## config.mk

```make
export PLATFORM = ihp-sg13g2
export DESIGN_NAME = pipeline_hazard_ctrl_flat
export DESIGN_NICKNAME = d
export VERILOG_FILES = /design/src/rtl/pipeline_hazard_ctrl_if.sv /design/src/rtl/pipeline_hazard_ctrl.sv /design/src/flat_wrapper.sv
export SDC_FILE = /design/constraint.sdc
export NUM_CORES = 1
export LEC_CHECK = 0
export ABC_AREA = 1
export ABC_CLOCK_PERIOD_IN_PS = 2300
export BUFFER_PORTS_ARGS = -buffer_cell sg13g2_buf_2
export CORE_ASPECT_RATIO = 1.2
export CORE_UTILIZATION = 45
export CTS_BUF_LIST = sg13g2_buf_8
export CTS_CLUSTER_DIAMETER = 50
export CTS_CLUSTER_SIZE = 7
export DETAILED_ROUTE_END_ITERATION = 16
export GPL_ROUTABILITY_DRIVEN = 0
export MAX_ROUTING_LAYER = Metal4
export PLACE_DENSITY = 0.71
export SYNTH_ARGS = -nofsm -noshare
export SYNTH_HDL_FRONTEND = slang
export SYNTH_SLANG_ARGS = --single-unit
export TNS_END_PERCENT = 100
```

## constraint.sdc

```tcl
create_clock -name clock -period 2.3 [get_ports clock]
set_input_delay 0.46 -clock clock [delete_from_list [all_inputs] [get_ports clock]]
set_output_delay 0.46 -clock clock [all_outputs]
set_load 0.005 [all_outputs]
```

## src/rtl/pipeline_hazard_ctrl_if.sv

```systemverilog
// pipeline_hazard_ctrl_if: pipeline register fields in, stall/flush/forward controls out.
interface pipeline_hazard_ctrl_if;
    logic [4:0]  id_rs;
    logic [4:0]  id_rt;
    logic        id_uses_rt;
    logic [4:0]  ex_rs;
    logic [4:0]  ex_rt;
    logic        ex_mem_read;
    logic        ex_reg_write;
    logic [4:0]  ex_write_reg;
    logic        mem_mem_read;
    logic        mem_reg_write;
    logic [4:0]  mem_write_reg;
    logic        wb_reg_write;
    logic [4:0]  wb_write_reg;
    logic        mem_pc_select;
    logic        pc_write;
    logic        ifid_write;
    logic        ifid_flush;
    logic        idex_flush;
    logic        exmem_flush;
    logic [1:0]  fwd_a;
    logic [1:0]  fwd_b;
    logic [1:0]  state;
    logic [15:0] stall_cnt;
    logic [15:0] flush_cnt;
    modport master (
        output id_rs, id_rt, id_uses_rt, ex_rs, ex_rt, ex_mem_read, ex_reg_write, ex_write_reg,
               mem_mem_read, mem_reg_write, mem_write_reg, wb_reg_write, wb_write_reg, mem_pc_select,
        input  pc_write, ifid_write, ifid_flush, idex_flush, exmem_flush, fwd_a, fwd_b, state,
               stall_cnt, flush_cnt
    );
    modport slave (
        input  id_rs, id_rt, id_uses_rt, ex_rs, ex_rt, ex_mem_read, ex_reg_write, ex_write_reg,
               mem_mem_read, mem_reg_write, mem_write_reg, wb_reg_write, wb_write_reg, mem_pc_select,
        output pc_write, ifid_write, ifid_flush, idex_flush, exmem_flush, fwd_a, fwd_b, state,
               stall_cnt, flush_cnt
    );
endinterface

```

## src/rtl/pipeline_hazard_ctrl.sv

```systemverilog
// pipeline_hazard_ctrl: 5-stage stall/flush/forward control with event counters.
// Define HAZARD_FORWARD_EN to add EX operand forwarding (load-use is then the only stall).
module pipeline_hazard_ctrl (
    input  logic                   clock,
    input  logic                   reset,
    pipeline_hazard_ctrl_if.slave  bus
);
    typedef enum logic [1:0] {RUN = 2'b00, STALL = 2'b01, FLUSH = 2'b10} state_t;

    state_t      r_state;
    state_t      w_next;
    logic [15:0] r_stall_cnt;
    logic [15:0] r_flush_cnt;
    logic        w_ex_hit;
    logic        w_mem_hit;
    logic        w_wb_hit;
    logic        w_hazard;
    logic        w_redirect;
    logic        w_stall;
    logic [1:0]  w_fwd_a;
    logic [1:0]  w_fwd_b;

    function automatic logic f_match(input logic we, input logic [4:0] dst, input logic [4:0] src);
        return we && dst != 5'd0 && dst == src;
    endfunction

    function automatic logic f_id_hit(input logic we, input logic [4:0] dst);
        return f_match(we, dst, bus.id_rs) || (bus.id_uses_rt && f_match(we, dst, bus.id_rt));
    endfunction

    assign w_ex_hit  = f_id_hit(bus.ex_reg_write, bus.ex_write_reg);
    assign w_mem_hit = f_id_hit(bus.mem_reg_write, bus.mem_write_reg);
    assign w_wb_hit  = f_id_hit(bus.wb_reg_write, bus.wb_write_reg);

`ifdef HAZARD_FORWARD_EN
    function automatic logic [1:0] f_fwd(input logic [4:0] src);
        return (f_match(bus.mem_reg_write, bus.mem_write_reg, src) && !bus.mem_mem_read) ? 2'b10 :
               f_match(bus.wb_reg_write, bus.wb_write_reg, src) ? 2'b01 : 2'b00;
    endfunction

    assign w_hazard = bus.ex_mem_read && w_ex_hit;
    assign w_fwd_a  = f_fwd(bus.ex_rs);
    assign w_fwd_b  = f_fwd(bus.ex_rt);
`else
    logic w_unused;
    assign w_unused = ^{bus.ex_rs, bus.ex_rt, bus.ex_mem_read, bus.mem_mem_read};
    assign w_hazard = w_ex_hit || w_mem_hit || w_wb_hit;
    assign w_fwd_a  = 2'b00;
    assign w_fwd_b  = 2'b00;
`endif

    // A redirect seen in FLUSH is the same branch still sitting in MEM, so it is dropped.
    assign w_redirect = bus.mem_pc_select && r_state != FLUSH;
    assign w_stall    = w_hazard && !w_redirect;

    always_comb begin
        w_next = RUN;
        if (w_redirect)
            w_next = FLUSH;
        else if (w_hazard)
            w_next = STALL;
    end

    assign bus.pc_write    = !reset && !w_stall;
    assign bus.ifid_write  = !reset && !w_stall;
    assign bus.ifid_flush  = reset || w_redirect;
    assign bus.idex_flush  = reset || w_redirect || w_stall;
    assign bus.exmem_flush = reset || w_redirect;
    assign bus.fwd_a       = reset ? 2'b00 : w_fwd_a;
    assign bus.fwd_b       = reset ? 2'b00 : w_fwd_b;
    assign bus.state       = reset ? RUN : r_state;
    assign bus.stall_cnt   = reset ? 16'd0 : r_stall_cnt;
    assign bus.flush_cnt   = reset ? 16'd0 : r_flush_cnt;

    always_ff @(posedge clock) begin
        if (reset) begin
            r_state     <= RUN;
            r_stall_cnt <= 16'd0;
            r_flush_cnt <= 16'd0;
        end else begin
            r_state <= w_next;
            if (w_stall && r_stall_cnt != 16'hFFFF)
                r_stall_cnt <= r_stall_cnt + 16'd1;
            if (w_redirect && r_flush_cnt != 16'hFFFF)
                r_flush_cnt <= r_flush_cnt + 16'd1;
        end
    end
endmodule
```

## src/flat_wrapper.sv

```systemverilog
// flat-port wrapper written by rule: the top's interface ports become plain ports
module pipeline_hazard_ctrl_flat 
  (clock, reset, bus_id_rs, bus_id_rt, bus_id_uses_rt, bus_ex_rs, bus_ex_rt, bus_ex_mem_read, bus_ex_reg_write, bus_ex_write_reg, bus_mem_mem_read, bus_mem_reg_write, bus_mem_write_reg, bus_wb_reg_write, bus_wb_write_reg, bus_mem_pc_select, bus_pc_write, bus_ifid_write, bus_ifid_flush, bus_idex_flush, bus_exmem_flush, bus_fwd_a, bus_fwd_b, bus_state, bus_stall_cnt, bus_flush_cnt);
  pipeline_hazard_ctrl_if bus_i ();
  input  logic clock;
  input  logic reset;
  input wire logic [$bits(bus_i.id_rs)-1:0] bus_id_rs;
  input wire logic [$bits(bus_i.id_rt)-1:0] bus_id_rt;
  input wire logic [$bits(bus_i.id_uses_rt)-1:0] bus_id_uses_rt;
  input wire logic [$bits(bus_i.ex_rs)-1:0] bus_ex_rs;
  input wire logic [$bits(bus_i.ex_rt)-1:0] bus_ex_rt;
  input wire logic [$bits(bus_i.ex_mem_read)-1:0] bus_ex_mem_read;
  input wire logic [$bits(bus_i.ex_reg_write)-1:0] bus_ex_reg_write;
  input wire logic [$bits(bus_i.ex_write_reg)-1:0] bus_ex_write_reg;
  input wire logic [$bits(bus_i.mem_mem_read)-1:0] bus_mem_mem_read;
  input wire logic [$bits(bus_i.mem_reg_write)-1:0] bus_mem_reg_write;
  input wire logic [$bits(bus_i.mem_write_reg)-1:0] bus_mem_write_reg;
  input wire logic [$bits(bus_i.wb_reg_write)-1:0] bus_wb_reg_write;
  input wire logic [$bits(bus_i.wb_write_reg)-1:0] bus_wb_write_reg;
  input wire logic [$bits(bus_i.mem_pc_select)-1:0] bus_mem_pc_select;
  output wire logic [$bits(bus_i.pc_write)-1:0] bus_pc_write;
  output wire logic [$bits(bus_i.ifid_write)-1:0] bus_ifid_write;
  output wire logic [$bits(bus_i.ifid_flush)-1:0] bus_ifid_flush;
  output wire logic [$bits(bus_i.idex_flush)-1:0] bus_idex_flush;
  output wire logic [$bits(bus_i.exmem_flush)-1:0] bus_exmem_flush;
  output wire logic [$bits(bus_i.fwd_a)-1:0] bus_fwd_a;
  output wire logic [$bits(bus_i.fwd_b)-1:0] bus_fwd_b;
  output wire logic [$bits(bus_i.state)-1:0] bus_state;
  output wire logic [$bits(bus_i.stall_cnt)-1:0] bus_stall_cnt;
  output wire logic [$bits(bus_i.flush_cnt)-1:0] bus_flush_cnt;
  assign bus_i.id_rs = bus_id_rs;
  assign bus_i.id_rt = bus_id_rt;
  assign bus_i.id_uses_rt = bus_id_uses_rt;
  assign bus_i.ex_rs = bus_ex_rs;
  assign bus_i.ex_rt = bus_ex_rt;
  assign bus_i.ex_mem_read = bus_ex_mem_read;
  assign bus_i.ex_reg_write = bus_ex_reg_write;
  assign bus_i.ex_write_reg = bus_ex_write_reg;
  assign bus_i.mem_mem_read = bus_mem_mem_read;
  assign bus_i.mem_reg_write = bus_mem_reg_write;
  assign bus_i.mem_write_reg = bus_mem_write_reg;
  assign bus_i.wb_reg_write = bus_wb_reg_write;
  assign bus_i.wb_write_reg = bus_wb_write_reg;
  assign bus_i.mem_pc_select = bus_mem_pc_select;
  assign bus_pc_write = bus_i.pc_write;
  assign bus_ifid_write = bus_i.ifid_write;
  assign bus_ifid_flush = bus_i.ifid_flush;
  assign bus_idex_flush = bus_i.idex_flush;
  assign bus_exmem_flush = bus_i.exmem_flush;
  assign bus_fwd_a = bus_i.fwd_a;
  assign bus_fwd_b = bus_i.fwd_b;
  assign bus_state = bus_i.state;
  assign bus_stall_cnt = bus_i.stall_cnt;
  assign bus_flush_cnt = bus_i.flush_cnt;
  pipeline_hazard_ctrl u_core (.clock(clock), .reset(reset), .bus(bus_i));
endmodule
```

==> impl_metrics.ini, run 1 <==
[outcome]
run_status = complete, no violations

[global_routing]
antenna_found_initial = 0
grt_pass1_wl_um = 15100
grt-ovfl-total = 0
grt_usage = 0.0972
grt_pass1_vias = 2483
grt_max_degree = 9

[clock_tree]
cts_sinks = 34
cts_root_buf = buf_8
cts_resized = 0
cts_hold_buf = 0
cts_setup_buffers = 0
clk_path_buf_depth = 2
clk_latency_ns = 0.17
clkTransAtPathRegs_ns = 0.03
cts.htree.levels = 3
cts_buffers = 9
cts_tree = done

[timing]
setup_viol = 0
clock_skew_ns = 0.00277
fin_crit_ns = 1.98
drv_fanout = 0
hold_viol = 0
max_freq_mhz = 505
fin_crit_sh = 0.861
tightest_slew_ns = 0.268
slew_headroom = 0.893
finalSetupTns_ns = 0
rsz0062_at_grt = no
finalMaxSlewViolations = 0

[synthesis]
ys_seq_area_frac = 0.358
netlist_instances = 361
ys_types = 29
synth_area_leader_cell = dfrbpq_1
synth_area_mm2 = 0.00465
ys_ff_latch = 34
postSynthAreaPerCell_um2 = 12.9
ys_warn_count = 1
synthMuxAreaShare = 0
netlist_top_cells_area = dfrbpq_1 36%, xnor2_1 9.0%, nor2_1 8.4%, nand2_1 7.5%, nand3_1 5.3%
synth_top_area_share = 0.358
yosys-top-cells-count = 54 x nor2_1, 48 x nand2_1, 35 x inv_1
synth_flop_cell = dfrbpq_1
synthXorXnorAreaFrac = 0.115
synth_comb_area_leader = simple AND/OR/NAND/NOR gates
synth_compound_area_frac = 0.0604
synth-simple-area-share = 0.377
yosysMostFrequentCell = nor2_1

[flow_run]
max-cap-violations = 0

[power_and_ir_drop]
pwr-share-clk = 0.320
irDropWorstVdd_uv = 3700
pwr-share-comb = 0.113
p_leak_nw = 289
swShare = 0.190
seq_power_share = 0.567
intPower_mw = 1.19
cellPowerDensity_mw_per_mm2 = 255
p_sw_uw = 279

[final_layout]
final_cell_area_mm2 = 0.00576
drive_gt1_frac = 0.229
layout.nets = 524
areaGrowthSynthToFinish_pct = 23.9
final_cell_count_no_fill = 484
n_antenna_cell = 0
fin_util = 0.571

[floorplanning]
die-area_mm2 = 0.0187
chipWidth_um = 128
n_tap_cell = 0
initial_core_util = 0.460
io_pins = 87
die_h_um = 146
design.core.area_mm2 = 0.0101
num_rows = 29

[drt]
post_drt_wl_per_cell_um = 19.2
ant_nets = 0
vias_per_cell = 5.10
drc = 0
metal4_wirelength_um = 225
vias = 2469
drtIter0Drc = 135
wl_metal3_um = 3490
drtPass1Iterations = 4
drt-total-wl_um = 9280
wirelength_metal2_um = 5570

[placement]
placed_area_mm2 = 0.00552
dp_cells = 469
io_buffers = 70
hpwl_um = 7750

[worst_setup_path]
crit_required_ns = 2.35
crit_type = flip-flop to flip-flop
critPathCaptureType = flip-flop
arrival_ns = 2.03
start_kind = flip-flop
cp_max_fo = 8

[worst_hold_path]
hold_class = flip-flop to flip-flop
==> worst max-delay path, cell delays in order (launching register included) <==
cell	delay, ns
dfrbpq_1	0.24
nand2_2	0.10
nor3_2	0.14
nand4_1	0.25
nor3_2	0.12
nand4_1	0.21
nor3_2	0.15
nand3_1	0.16
buf_1	0.17
buf_1	0.16
nand3_1	0.07
nand2_2	0.05
nor2_2	0.05
==> cells in the final DEF (no fill, tap or decap) <==
master,synthesis,layout
buf_2,0,71
nor2_1,54,54
nand2_1,48,48
inv_1,35,41
dfrbpq_1,34,34
tiehi,1,34
xnor2_1,29,29
nand3_1,27,27
nor2b_1,19,19
buf_1,13,19
a21oi_1,17,17
nor2_2,15,15
nand2_2,9,9
buf_8,1,9
nand4_1,8,8
xor2_1,8,8
o21ai_1,7,7
nand2b_1,7,7
nor3_1,6,6
nor4_1,4,4
nor3_2,4,4
tielo,1,4
inv_2,2,2
a22oi_1,2,2
a221oi_1,2,2
inv_8,1,1
a21o_1,1,1
nand3b_1,1,1
and2_1,1,1
==> per-stage QoR <==
stage,worst slack (ns),power (mW),hold WS (ns)
4_1_cts,0.337,1.48,0.292
6_report,0.320,1.47,0.288
2_1_floorplan,0.468,0.944,0.266
3_5_place_dp,0.344,1.01,0.283
3_3_place_gp,0.392,1.00,0.283
5_1_grt,0.137,1.53,0.310
==> sequential cells by signal (all words and copies together) (netlist names) <==
name and cells:
u_core.r_state 2, u_core.r_flush_cnt 16, u_core.r_stall_cnt 16
==> power groups by stage <==
stage | sequential (mW) | combinational (mW) | clock (mW)
after global placement | 0.840 | 0.162 | 0
after floorplan | 0.838 | 0.106 | 0
after detailed placement | 0.841 | 0.165 | 0
after global routing | 0.835 | 0.186 | 0.507
final | 0.834 | 0.166 | 0.470
after CTS | 0.834 | 0.166 | 0.483
==> metal layers <==
| metal | up-vias | track usage | part of all wire |
|---|---|---|---|
| Metal5 | - | - | 0 |
| Metal4 | 0 | 0 | 0.024 |
| Metal3 | 38 | 0.0947 | 0.38 |
| Metal2 | 1064 | 0.198 | 0.60 |
| Metal1 | 1367 | - | - |
==> layout make-up <==
cell class	count	area (um2)
clock buffer	9	212
clock inverter	6	32.7
fill	617	4340
inverter	38	223
multi-input combinational	269	2570
sequential	34	1670
tie	38	276
timing repair buffer	90	782
==> final timing paths <==
check	start	endpoint	slack, ns	depth (start not counted)
worst max-delay path	u_core.r_flush_cnt[0]	u_core.r_flush_cnt[7]	0.32	12
worst min-delay path	u_core.r_stall_cnt[2]	u_core.r_stall_cnt[2]	0.29	2
worst max register to register	u_core.r_flush_cnt[0]	u_core.r_flush_cnt[7]	0.32	12
worst min register to register	u_core.r_stall_cnt[2]	u_core.r_stall_cnt[2]	0.29	2
==> cell families after synthesis <==
kind of cell / count (synthesis)
AND/OR/NAND/NOR: 203
buffers and inverters: 56
XOR/XNOR: 37
flip-flops: 34
AO/OA/AOI/OAI: 29
other: 2
(Power assumes the default switching activity.)
==> run 2: changes to the inputs <==
--- a/config.mk
+++ b/config.mk
@@ -5,7 +5,6 @@
 export SDC_FILE = /design/constraint.sdc
 export NUM_CORES = 1
 export LEC_CHECK = 0
-export ABC_AREA = 1
 export ABC_CLOCK_PERIOD_IN_PS = 2300
 export BUFFER_PORTS_ARGS = -buffer_cell sg13g2_buf_2
 export CORE_ASPECT_RATIO = 1.2
@@ -16,7 +15,7 @@
 export DETAILED_ROUTE_END_ITERATION = 16
 export GPL_ROUTABILITY_DRIVEN = 0
 export MAX_ROUTING_LAYER = Metal4
-export PLACE_DENSITY = 0.71
+export PLACE_DENSITY_LB_ADDON = 0.15
 export SYNTH_ARGS = -nofsm -noshare
 export SYNTH_HDL_FRONTEND = slang
 export SYNTH_SLANG_ARGS = --single-unit
==> impl_metrics.ini, run 2 <==
[drt]
drt-total-wl_um = 8350
drtPass1Iterations = 4
vias = 2121
vias_per_cell = 5.22
post_drt_wl_per_cell_um = 20.6
drtIter0Drc = 123
ant_nets = 0
drc = 0

[clock_tree]
cts_setup_buffers = 0
cts_buffers = 9
clk_latency_ns = 0.17
cts_sinks = 34
clk_path_buf_depth = 2
cts_resized = 0
cts.htree.levels = 3
cts_root_buf = buf_8
cts_hold_buf = 0
clkTransAtPathRegs_ns = 0.03
cts_tree = done

[worst_setup_path]
rr_worst_depth = 7
arrival_ns = 1.36
crit_top_cell = buf_2
crit_type = primary input to output pin
critPathMaxStageDelay_ns = 0.22
rr_endpoint = u_core.r_stall_cnt[5]
cp_cell_sequence = buf_2 > or4_1 > o21ai_1 > nor3_1 > or3_2 > nor2_1 > buf_2
crit_buf_inv = 2
r2r_slack_ns = 0.78
critPathCaptureType = output pin
crit_family = simple AND/OR/NAND/NOR gates
rr_startpoint = u_core.r_stall_cnt[0]
start_kind = primary input
cp_slowest_cell = or4_1
cp_max_fo = 3
crit_required_ns = 1.84

[synthesis]
synthMuxAreaShare = 0.0510
synth_comb_area_leader = simple AND/OR/NAND/NOR gates
ys_seq_area_frac = 0.390
netlist_top_cells_area = dfrbpq_1 39%, xor2_1 11%, nor2_1 6.8%, nor2b_1 6.0%, mux2_1 5.1%
netlist_instances = 286
yosys-top-cells-count = 40 x nor2_1, 34 x dfrbpq_1, 32 x xor2_1
synth_flop_cell = dfrbpq_1
synth_area_leader_cell = dfrbpq_1
synthXorXnorAreaFrac = 0.136
synth-simple-area-share = 0.330
ys_types = 30
postSynthAreaPerCell_um2 = 14.9
yosysMostFrequentCell = nor2_1
synth_compound_area_frac = 0.0472
synth_area_mm2 = 0.00427
synth_top_area_share = 0.390
ys_warn_count = 1
ys_ff_latch = 34

[floorplanning]
design.core.area_mm2 = 0.00901
num_rows = 27
chipWidth_um = 124
die_h_um = 142
initial_core_util = 0.473
n_tap_cell = 0
io_pins = 87
die-area_mm2 = 0.0175

[global_routing]
grt-ovfl-total = 0
grt_pass1_wl_um = 13400
grt_usage = 0.0944
grt_max_degree = 9
grt_pass1_vias = 2216
antenna_found_initial = 0

[timing]
clock_skew_ns = 0.00297
rsz0062_at_grt = no
max_freq_mhz = 549
slew_headroom = 0.897
finalSetupTns_ns = 0
setup_ws_ns = 0.478
fin_crit_ns = 1.82
drv_fanout = 0
setup_viol = 0
fin_crit_sh = 0.792
hold_viol = 0
tightest_slew_ns = 0.259
finalMaxSlewViolations = 0

[worst_hold_path]
whs_endpoint = u_core.r_flush_cnt[11]
hold_class = flip-flop to flip-flop
hold_depth = 2
hold_start = u_core.r_flush_cnt[11]

[final_layout]
drive_gt1_frac = 0.212
layout.nets = 446
top_regs = u_core.r_flush_cnt: 16 flops, u_core.r_stall_cnt: 16 flops, u_core.r_state: 2 flops
fill_cells = 508
layout_commonest_cell = buf_2
n_antenna_cell = 0
mostFrequentLayoutCells = 71 x buf_2, 40 x nor2_1, 34 x dfrbpq_1, 34 x tiehi, 32 x xor2_1
areaGrowthSynthToFinish_pct = 26.1

[power_and_ir_drop]
irDropWorstVdd_uv = 2400
p_leak_nw = 250
cellPowerDensity_mw_per_mm2 = 259

[placement]
io_buffers = 70
dp_slack_ns = 0.440
hpwl_um = 6910

[flow_run]
max-cap-violations = 0

[outcome]
run_status = complete, no violations
-- run 2: cell count changes after synthesis, moves of 10 or more --
| cell | previous run | this run |
|---|---|---|
| xnor2_1 | 29 | 8 |
| nor2_2 | 15 | 2 |
| nand2_1 | 48 | 12 |
| xor2_1 | 8 | 32 |
| nand3_1 | 27 | 12 |
| nor2_1 | 54 | 40 |
| nor3_1 | 6 | 16 |
| mux2_1 | 0 | 12 |
| inv_1 | 35 | 9 |
-- run 2: layout make-up --
type	count	area, um2	area share
Sequential cell	34	1670	0.310
Multi-Input combinational cell	226	2410	0.447
Clock inverter	6	32.7	0.00607
Timing Repair Buffer	84	738	0.137
Tie cell	38	276	0.0513
Inverter	9	49.0	0.00911
Clock buffer	9	212	0.0395
-- run 2: cells by family (layout without fill, tap and decap cells) --
group,Yosys count,in the layout
simple gates,153,153
xor+xnor,40,40
flops,34,34
buf+inv,24,108
compound gates,21,21
mux,12,12
other cells,2,38
-- run 2: worst min-delay path: cells and delay by family (launching register included) --
kind	cells	cell delay (ns)
AO/OA/AOI/OAI	1	0.05
flip-flops	1	0.19
AND/OR/NAND/NOR	1	0.04
-- run 2: power breakdown --
group,internal [mW],switching [mW]
clock network,0.294,0.168
registers,0.808,0.00377
logic,0.0539,0.0648
-- run 2: how the worst max path moves through the flow --
| stage | startpoint | to | slack, ns | cells after the start |
|---|---|---|---|---|
| final | bus_wb_write_reg[1] | bus_pc_write | 0.48 | 7 |
| after global routing | bus_wb_write_reg[1] | bus_pc_write | 0.38 | 7 |
| after CTS | bus_wb_write_reg[1] | bus_pc_write | 0.44 | 7 |
| after detailed placement | bus_id_rt[1] | u_core.r_stall_cnt[15] | 0.44 | 10 |
| after global placement | bus_wb_write_reg[1] | bus_ifid_write | 0.48 | 7 |
| after floorplan | bus_wb_write_reg[1] | bus_pc_write | 0.56 | 7 |
-- run 2: through the flow --
stage	hold WS [ns]	power (mW)	instances	util	cell area, um2
global route	0.339	1.45	406	0.597	5380
global placement	0.296	0.934	391	0.570	5130
finish	0.307	1.39	406	0.597	5380
CTS	0.312	1.41	406	0.597	5380
floorplan	0.282	0.889	322	-	4530
detailed placement	0.305	0.937	391	0.570	5130
-- run 2: metal layers --
metal   GRT usage  routed length [um]
Metal2      0.179                4750
Metal3      0.101                3480
Metal5          -                   0
Metal4          0                 119
==> run 3: changes to the inputs <==
--- a/config.mk
+++ b/config.mk
@@ -5,7 +5,8 @@
 export SDC_FILE = /design/constraint.sdc
 export NUM_CORES = 1
 export LEC_CHECK = 0
-export ABC_CLOCK_PERIOD_IN_PS = 2300
+export ABC_AREA = 1
+export ABC_CLOCK_PERIOD_IN_PS = 1900
 export BUFFER_PORTS_ARGS = -buffer_cell sg13g2_buf_2
 export CORE_ASPECT_RATIO = 1.2
 export CORE_UTILIZATION = 45
==> constraint.sdc (replaced) <==
create_clock -name clock -period 1.9 [get_ports clock]
set_input_delay 0.38 -clock clock [delete_from_list [all_inputs] [get_ports clock]]
set_output_delay 0.38 -clock clock [all_outputs]
set_load 0.005 [all_outputs]
==> impl_metrics.ini, run 3 (same netlist as run 1, synthesis figures left out) <==
[outcome]
run_status = complete, no violations

[worst_hold_path]
hold_class = flip-flop to flip-flop
hold_depth = 2

[drt]
wl_metal3_um = 3820
drtPass1Iterations = 4
vias_per_cell = 5.01
drc = 0
drtIter0Drc = 152
ant_nets = 0
vias = 2468
drt-total-wl_um = 9340
wirelength_metal2_um = 5380
post_drt_wl_per_cell_um = 18.9
metal4_wirelength_um = 141

[clock_tree]
cts_tree = done
clk_path_buf_depth = 2
cts.htree.levels = 3
cts_root_buf = buf_8
cts_sinks = 34
clk_latency_ns = 0.17
cts_buffers = 9
clkTransAtPathRegs_ns = 0.03
cts_hold_buf = 0

[flow_run]
max-cap-violations = 0

[timing]
max_freq_mhz = 585
setup_viol = 0
fin_hold_ws_ns = 0.293
hold_viol = 0
finalSetupTns_ns = 0
clock_skew_ns = 0.00212
drv_fanout = 0
tightest_slew_ns = 0.221
fin_crit_sh = 0.900
slew_headroom = 0.912
rsz0062_at_grt = no
fin_crit_ns = 1.71
finalMaxSlewViolations = 0

[final_layout]
drive_gt1_frac = 0.233
layout.nets = 533
areaGrowthSynthToFinish_pct = 25.8
layout_commonest_cell = buf_2
mostFrequentLayoutCells = 72 x buf_2, 54 x nor2_1, 48 x nand2_1
n_antenna_cell = 0
top_regs = u_core.r_flush_cnt: 16 flops, u_core.r_stall_cnt: 16 flops, u_core.r_state: 2 flops
fin_util = 0.579

[worst_setup_path]
rr_worst_depth = 12
arrival_ns = 1.76
critPathCaptureType = flip-flop
cp_max_fo = 8
crit_type = flip-flop to flip-flop
crit_required_ns = 1.95
start_kind = flip-flop

[floorplanning]
chipWidth_um = 128
die_h_um = 146
die-area_mm2 = 0.0187
num_rows = 29
initial_core_util = 0.460
n_tap_cell = 0
io_pins = 87
design.core.area_mm2 = 0.0101

[global_routing]
grt_pass1_wl_um = 15300
grt_max_degree = 9
grt_usage = 0.0985
grt_pass1_vias = 2555
antenna_found_initial = 0
grt-ovfl-total = 0

[power_and_ir_drop]
cellPowerDensity_mw_per_mm2 = 304
power.total_mw = 1.78
irDropWorstVdd_uv = 2230
p_leak_nw = 287

[placement]
io_buffers = 70
hpwl_um = 7720
-- run 3: worst paths after layout --
path | to | from | slack, ns
max | u_core.r_flush_cnt[9] | u_core.r_flush_cnt[1] | 0.19
min | u_core.r_stall_cnt[2] | u_core.r_stall_cnt[2] | 0.29
max reg2reg | u_core.r_flush_cnt[9] | u_core.r_flush_cnt[1] | 0.19
min reg2reg | u_core.r_stall_cnt[2] | u_core.r_stall_cnt[2] | 0.29
-- run 3: routing by layer --
layer	track usage	up-vias	part of all wire
Metal1	-	1389	-
Metal2	0.189	1041	0.58
Metal3	0.105	38	0.41
Metal4	0	0	0.015
Metal5	-	-	0
-- run 3: timing repair --
action,CTS,global route
setup endpoints to repair,0,3
resized for setup,0,1
setup buffers,0,3
-- run 3: final cells by class --
type                       instances  area [um2]
clock inverter                     6        32.7
multi-input combinational        269        2570
sequential                        34        1670
clock buffer                       9         212
inverter                          38         223
timing repair buffer              99         871
fill                             604        4250
tie                               38         276
-- run 3: through the flow --
stage	area, um2	cells	setup slack (ns)
2_1_floorplan	4910	397	0.228
3_3_place_gp	5580	475	0.173
3_5_place_dp	5580	475	0.134
4_1_cts	5830	490	0.140
5_1_grt	5850	493	0.0116
6_report	5850	493	0.191
-- run 3: worst max-delay path, stage by stage (launching register included) --
cell and delay [ns]:
dfrbpq_1 0.23, nand2_2 0.10, nor3_2 0.10, nand4_1 0.17, nor3_2 0.12, nand4_1 0.18
nor3_2 0.15, nand3_1 0.16, buf_4 0.14, buf_4 0.10, nand3_1 0.04, nand2_1 0.05
nor2_1 0.05
-- run 3: report_power, final --
part	switching (mW)	internal, mW
Clock	0.211	0.357
Sequential	0.0117	0.996
Combinational	0.115	0.0900
Total	0.338	1.44
